<file path="src/rtl/nw_output_vc_credit_tracker.sv">
// Credit and allocation tracker for the downstream VCs of one router output port.
// Optional NW_VC_CREDIT_LOOKAHEAD_EN registers vc_status from the next-state counter.

module nw_ovc_lane #(
    parameter int buf_len = 4,
    parameter int cw      = $clog2(buf_len + 1)
) (
    input  logic          clk,
    input  logic          rst,
    input  logic          dec,
    input  logic          inc,
    input  logic          tail,
    input  logic          alloc,
    output logic [cw-1:0] cnt,
    output logic          free,
    output logic          status,
    output logic          err_ev
);
    typedef enum logic [1:0] {FREE = 2'd0, ALLOC = 2'd1, DRAIN = 2'd2} vc_state_e;

    localparam logic [cw-1:0] FULL = cw'(buf_len);

    vc_state_e     st_q, st_d;
    logic [cw-1:0] cnt_q, cnt_d;
    logic          cnt_err, fsm_err;

    // A sent flit and a returned credit on the same VC cancel out.
    always_comb begin
        cnt_d   = cnt_q;
        cnt_err = 1'b0;
        if (dec && !inc) begin
            if (cnt_q == '0) cnt_err = 1'b1;
            else             cnt_d   = cnt_q - cw'(1);
        end else if (inc && !dec) begin
            if (cnt_q == FULL) cnt_err = 1'b1;
            else               cnt_d   = cnt_q + cw'(1);
        end
    end

    // Free/drain decisions look at the next counter so a VC frees the edge its last credit lands.
    always_comb begin
        st_d    = st_q;
        fsm_err = 1'b0;
        case (st_q)
            FREE: begin
                if (alloc) st_d    = ALLOC;
                if (dec)   fsm_err = 1'b1;
            end
            ALLOC: begin
                if (alloc) fsm_err = 1'b1;
                if (dec && tail) st_d = (cnt_d == FULL) ? FREE : DRAIN;
            end
            DRAIN: begin
                if (alloc || dec) fsm_err = 1'b1;
                if (cnt_d == FULL) st_d = FREE;
            end
            default: st_d = FREE;
        endcase
    end

    always_ff @(posedge clk or posedge rst) begin
        if (rst) begin
            cnt_q <= FULL;
            st_q  <= FREE;
        end else begin
            cnt_q <= cnt_d;
            st_q  <= st_d;
        end
    end

`ifdef NW_VC_CREDIT_LOOKAHEAD_EN
    logic status_q;
    always_ff @(posedge clk or posedge rst) begin
        if (rst) status_q <= 1'b0;
        else     status_q <= (cnt_d == '0);
    end
    assign status = status_q;
`else
    assign status = (cnt_q == '0);
`endif

    assign cnt    = cnt_q;
    assign free   = (st_q == FREE);
    assign err_ev = cnt_err | fsm_err;
endmodule

module nw_output_vc_credit_tracker #(
    parameter int nv      = 4,
    parameter int buf_len = 4,
    localparam int cw     = $clog2(buf_len + 1)
) (
    input  logic             clk,
    input  logic             rst,
    input  logic             flit_sent,
    input  logic [nv-1:0]    flit_vc,
    input  logic             flit_tail,
    input  logic             credit_valid,
    input  logic [nv-1:0]    credit_vc,
    input  logic [nv-1:0]    vc_alloc,
    output logic [nv-1:0]    vc_status,
    output logic [nv-1:0]    vc_free,
    output logic [nv-1:0]    next_free_vc,
    output logic             free_vc_blocked,
    output logic [nv*cw-1:0] credit_count,
    output logic             err
);
    logic [nv-1:0] lane_err;
    logic          multi_alloc;

    // More than one grant bit set: nobody moves, only the error flag records it.
    assign multi_alloc = |(vc_alloc & (vc_alloc - nv'(1)));

    for (genvar v = 0; v < nv; v++) begin : g_lane
        nw_ovc_lane #(.buf_len(buf_len), .cw(cw)) u_lane (
            .clk    (clk),
            .rst    (rst),
            .dec    (flit_sent & flit_vc[v]),
            .inc    (credit_valid & credit_vc[v]),
            .tail   (flit_tail),
            .alloc  (vc_alloc[v] & ~multi_alloc),
            .cnt    (credit_count[v*cw +: cw]),
            .free   (vc_free[v]),
            .status (vc_status[v]),
            .err_ev (lane_err[v])
        );
    end

    // Lowest set bit of the free mask.
    assign next_free_vc    = vc_free & (~vc_free + nv'(1));
    assign free_vc_blocked = ~|vc_free;

    always_ff @(posedge clk or posedge rst) begin
        if (rst) err <= 1'b0;
        else     err <= err | multi_alloc | (|lane_err);
    end
endmodule
</file>
<file path="config.mk">
export PLATFORM = ihp-sg13g2
export DESIGN_NAME = nw_output_vc_credit_tracker
export DESIGN_NICKNAME = d
export VERILOG_FILES = /design/src/rtl/nw_output_vc_credit_tracker.sv
export SDC_FILE = /design/constraint.sdc
export NUM_CORES = 1
export LEC_CHECK = 0
export ABC_AREA = 1
export BUFFER_PORTS_ARGS = -buffer_cell sg13g2_buf_2
export CAP_MARGIN = 20
export CORE_MARGIN = 20
export CORE_UTILIZATION = 55
export DETAILED_ROUTE_END_ITERATION = 6
export PLACE_DENSITY = 0.92
export RECOVER_POWER = 50
export SKIP_CTS_REPAIR_TIMING = 1
export SLEW_MARGIN = 20
export SYNTH_ARGS = -nofsm -noshare
export SYNTH_HDL_FRONTEND = slang
export SYNTH_SLANG_ARGS = --single-unit
</file>
<file path="constraint.sdc">
create_clock -name clk -period 1.1 [get_ports clk]
set_input_delay 0.165 -clock clk [delete_from_list [all_inputs] [get_ports clk]]
set_output_delay 0.165 -clock clk [all_outputs]
set_load 0.005 [all_outputs]
</file>
* Word level (Yosys, flattened, before mapping) *
Cells that the tools add are included.

word-level totals
  bits in registers = 21
  output and inout port bits = 26

operators by class
  equal/unequal tests = 28
  muxes and demuxes = 68
  $add $sub $neg = 10
  reductions and logical operators = 40
  bitwise logic cells = 22

operator list
  operator               count
  $mux W3                16
  $mux W2                16
  $mux W1                28
  $eq A3 B3 Y1 const B   8
  $ne A2 B1 Y1 const B   12
  $pmux W2 S3            4
  $add A3 B1 Y3 const B  4
  $and A1 B1 Y1          12
  $logic_and A1 B1 Y1    12
  $logic_not A3 Y1       4
  $pmux W1 S3            4
  $reduce_and A3 Y1      4
  $reduce_or A4 Y1       3
  $sub A3 B1 Y3 const B  4
  $logic_not A1 Y1       9
  $and A4 B4 Y4          2
  $eq A2 B1 Y1 const B   4
  $eq A2 B2 Y1 const B   4
  $logic_not A2 Y1       4
  $or A1 B1 Y1           6
  $add A4 B1 Y4 const B  1
  $logic_or A1 B1 Y1     4
  $not A4 Y4             1
  $sub A4 B1 Y4 const B  1
  $not A1 Y1             1

* Longest topological paths before layout *
  word-level depth = 11
  depth in mapped cells = 9
  gate-level depth less buffers = 9

* By module *
From an unflattened synthesis, not the netlist that was laid out.

second synthesis, totals
  cells, all modules = 268
  area total of the unflattened synthesis = 2990.1 um^2

modules (own cells, without submodules)
  module                       seq. area each (um^2)  cells an instance  instances  area an instance (um^2)
  nw_ovc_lane                  244.9                  56                 4          653.2
  nw_output_vc_credit_tracker  49.0                   44                 1          377.4

* Worst setup path before layout *
No wires, ideal clock.

  path kind = reg2reg
  start point = register g_lane[0].u_lane.cnt_q[0]
  end point = register g_lane[0].u_lane.st_q[1]
  arrival = 0.690 ns
  setup slack = 0.292 ns
  stages on the path, launching flop included = 10
  required time = 0.983 ns
  path buffers = 0
  cells stage by stage = dfrbpq_1 > nor2_1 > nand2_1 > nand2_1 > nand2_1 > nand2_1 > nor2b_2 > nand2_2 > nor2_2 > nor2_2

between the ends
  longest elaborated chain between the ends = 8

ends and longest elaborated chain
  item                                           line    RTL
  from (decl)                                    24      logic [cw-1:0] cnt_q, cnt_d;
  from (signal assigned)                         66      cnt_q <= cnt_d;
  $add A3 B1 Y3 or $eq A3 B3 Y1 (tied branches)  36, 35
  $mux W3                                        35      if (cnt_q == FULL) cnt_err = 1'b1;
  $mux W3                                        34      end else if (inc && !dec) begin
  $mux W3 *                                      31      if (dec && !inc) begin
  $eq A3 B3 Y1 *                                 51, 55
  $mux W2 (2 in series)                          51      if (dec && tail) st_d = (cnt_d == FULL) ? FREE : DRAIN;
  $pmux W2 S3                                    44      case (st_q)
  to (signal assigned)                           67      st_q <= st_d;
  to (decl)                                      23      vc_state_e st_q, st_d;

Mark *: on every way between the ends. The rest lies on a longest branch, timed or not. The select of a mux whose other input is x is not followed.
A chain may end at the register's enable or synchronous reset.

* Worst setup path after layout *
  start point = register g_lane[1].u_lane.st_q[1]
  end point = output free_vc_blocked

between the ends
  longest elaborated chain between the ends = 3

ends and longest elaborated chain
  item                    line  RTL
  from (decl)             23
  from (signal assigned)  67
  $logic_not A2 Y1        83    assign free = (st_q == FREE);
  $reduce_or A4 Y1        130   assign free_vc_blocked = ~|vc_free;
  $logic_not A1 Y1        130
  to (decl)               103   output logic free_vc_blocked,

No other way between the ends.

==> reports/qor.txt <==
Hold Path End = g_lane[0].u_lane.st_q[0]$_DFFE_PP0P_
Predominant post-synthesis flop cell = dfrbpq_1
Placed instance area = 3240 um^2
Reg2reg setup slack = 0.19 ns
Final wirelength = 5650 um
Share of cells above drive strength 1 = 0.207
Pwr Total = 3280 uW
Reg2reg end = g_lane[0].u_lane.st_q[1]$_DFFE_PP0P_
H-tree levels = 2
Peak supply drop = 9750 uV
GRT Overall Usage = 0.0655
Post-synthesis cell count = 251
Area of the multi-input gates = 1540 um^2
Largest area contributor in the netlist = dfrbpq_1
Hold depth = 4
CP Launch Type = flop
Setup Viol. Count Final = 0
Hold Vio Cnt, Final = 0
Core area = 4900 um^2
Reg-to-Reg Start = g_lane[0].u_lane.cnt[0]$_DFF_PP0_
CTS tree = done
Vias per inst = 5.32
CP Capture Type = output port
Routed Metal3 length = 2320 um
Yosys cell types = 22
Port-buffer cells = 42
FILL cells = 270
Clock Latency Late Sink = 0.19 ns
Post-Syn Area per Cell = 11.5 um^2
N_diodes = 0
Slew Limit Fails = 0
Min-delay src = vc_alloc[3]
Crit Path Category = reg -> out
GPL Wtd Cong = 0.523
Non-filler cells in the finished layout = 295
Post-DRT Antenna Nets = 0
Initial antenna violation count = 0
DRC Markers = 0
Crit-path max FO = 5
HPWL Detailed = 4800 um
Final setup skew = 0.00359 ns
Pins over their fanout limit = 0
Slew @ Worst Pin = 0.283 ns
Synth top area share = 0.356
Synth top area cells = dfrbpq_1 (36%), nand2_1 (13%), nor2_1 (8.8%)
GR Overflow Total = 0
Pwr/cell area = 992 nW/um^2
Clk slew on worst S/H paths = 0.04 ns
Post-route cell area = 3300 um^2
YS warnings = 1
Storage element area = 1030 um^2
Via count = 1,570
Die Area = 12,700 um^2
Total iterations of the first detailed-routing run = 4
Arrival time worst endpoint = 0.86 ns
Worst Setup SP = g_lane[1].u_lane.st_q[1]$_DFFE_PP0P_
Critical Path RT = 0.94 ns
Average routed wire per standard cell = 19.1 um
IO Count = 43
Number of placed instances, taps included = 287
Clk sinks = 21
Metal2 Routed Length = 3150 um
Fin crit period = 1.02 ns
Area grow syn2layout = 14.2%
Initial Utilization = 0.590
Final #Nets = 311
TNS Setup = 0 ns
Status = finished, final reports clean
Post-layout util = 0.674
Drt initial violations = 93
Final worst-path cycle share = 0.928
Mapped cell area = 2890 um^2
Flop and latch count out of synthesis = 21
WL Metal4 = 187 um
Leak pwr = 0.113 uW
Die width = 112 um
Relative slew slack = 0.887
Die height = 112 um
TritonCTS Buffers = 5
Max cap viols = 0
CTS max path bufs = 2
Max layer used = Metal4
Sequential fraction of the synthesis area = 0.356
Rows = 18
Fmax = 980 MHz
Tap cells = 0
Synthesized net count = 268
Vias in the first global route = 1,487
Largest net degree at the start of global routing = 9
Unrepaired setup endpoints after global routing = no
R2R cell count = 9
Clock Tree Root = buf_4
First-pass GRT wire length = 9070 um
HP Class = in -> reg
[per-layer routing]
layer   GRT usage  vias up
Metal1          -      868
Metal2      0.183      656
Metal3     0.0909       46
Metal4          0        0
Metal5          0        -
[through the flow]
stage          hold WS, ns  worst slack, ns
6_report             0.224           0.0793
5_1_grt              0.223           0.0340
4_1_cts              0.215           0.0828
3_5_place_dp         0.337            0.104
3_3_place_gp         0.338            0.118
2_1_floorplan        0.310            0.292
[final cells by class]
type / instances / area share
clock buffer: 5 / 0.0220
clock inverter: 3 / 0.00495
inverter: 46 / 0.0781
multi-input combinational: 175 / 0.466
sequential: 21 / 0.312
timing repair buffer: 45 / 0.117
[critical path: stages (launching register included)]
cell and delay [ns]:
dfrbpq_1 0.20, nor2_1 0.20, nand3b_1 0.14, nor2_1 0.04, buf_2 0.08
[Yosys cell counts, types with 6 or more instances]
| cell | instances |
|---|---|
| nor2_1 | 35 |
| nand2_1 | 50 |
| dfrbpq_1 | 21 |
| inv_1 | 42 |
| nand2b_1 | 6 |
| nor2b_1 | 6 |
| nand2_2 | 10 |
| nand3_1 | 25 |
| buf_1 | 9 |
| a21oi_1 | 7 |
| o21ai_1 | 6 |
| nor2_2 | 6 |
[cells in the final DEF (no fill, tap or decap), types with 2 or more instances in the layout]
cell type / Yosys / final
nor3_1: 4 / 4
nor2_2: 6 / 6
nand3_1: 25 / 25
buf_2: 0 / 33
nor2_1: 35 / 35
buf_4: 0 / 5
buf_1: 9 / 12
inv_2: 4 / 4
nor4_1: 4 / 4
nor2b_1: 6 / 6
xor2_1: 2 / 2
nand3b_1: 3 / 3
nand2b_1: 6 / 6
nor2b_2: 2 / 2
o21ai_1: 6 / 6
a21o_1: 3 / 3
a21oi_1: 7 / 7
nand2_2: 10 / 10
xnor2_1: 4 / 4
dfrbpq_1: 21 / 21
nand2_1: 50 / 50
inv_1: 42 / 45
[report_power, final]
group	internal [uW]	total [uW]	switching (uW)
Clock	175	346	171
Combinational	608	1300	694
Sequential	1440	1630	189
[worst max path at each step]
stage                                                end  slack, ns  cells past startpoint
global placement    g_lane[2].u_lane.st_q[1]$_DFFE_PP0P_       0.12                      9
global route                             next_free_vc[2]       0.03                      4
floorplan           g_lane[0].u_lane.st_q[1]$_DFFE_PP0P_       0.29                      9
CTS                                      free_vc_blocked       0.08                      4
detailed placement  g_lane[0].u_lane.st_q[1]$_DFFE_PP0P_       0.10                      9
finish                                   free_vc_blocked       0.08                      4
[sequential cells by signal (all words and copies together), names as in the netlist]
name / flops
g_lane.u_lane.cnt: 12
err: 1
g_lane.u_lane.st_q: 8
[cell families after synthesis]
logic type,after synthesis,share of synthesized area
flops,21,0.356
buf+inv,55,0.112
compound gates,17,0.0577
simple gates,152,0.444
xor+xnor,6,0.0301
(Power assumes the default switching activity.)
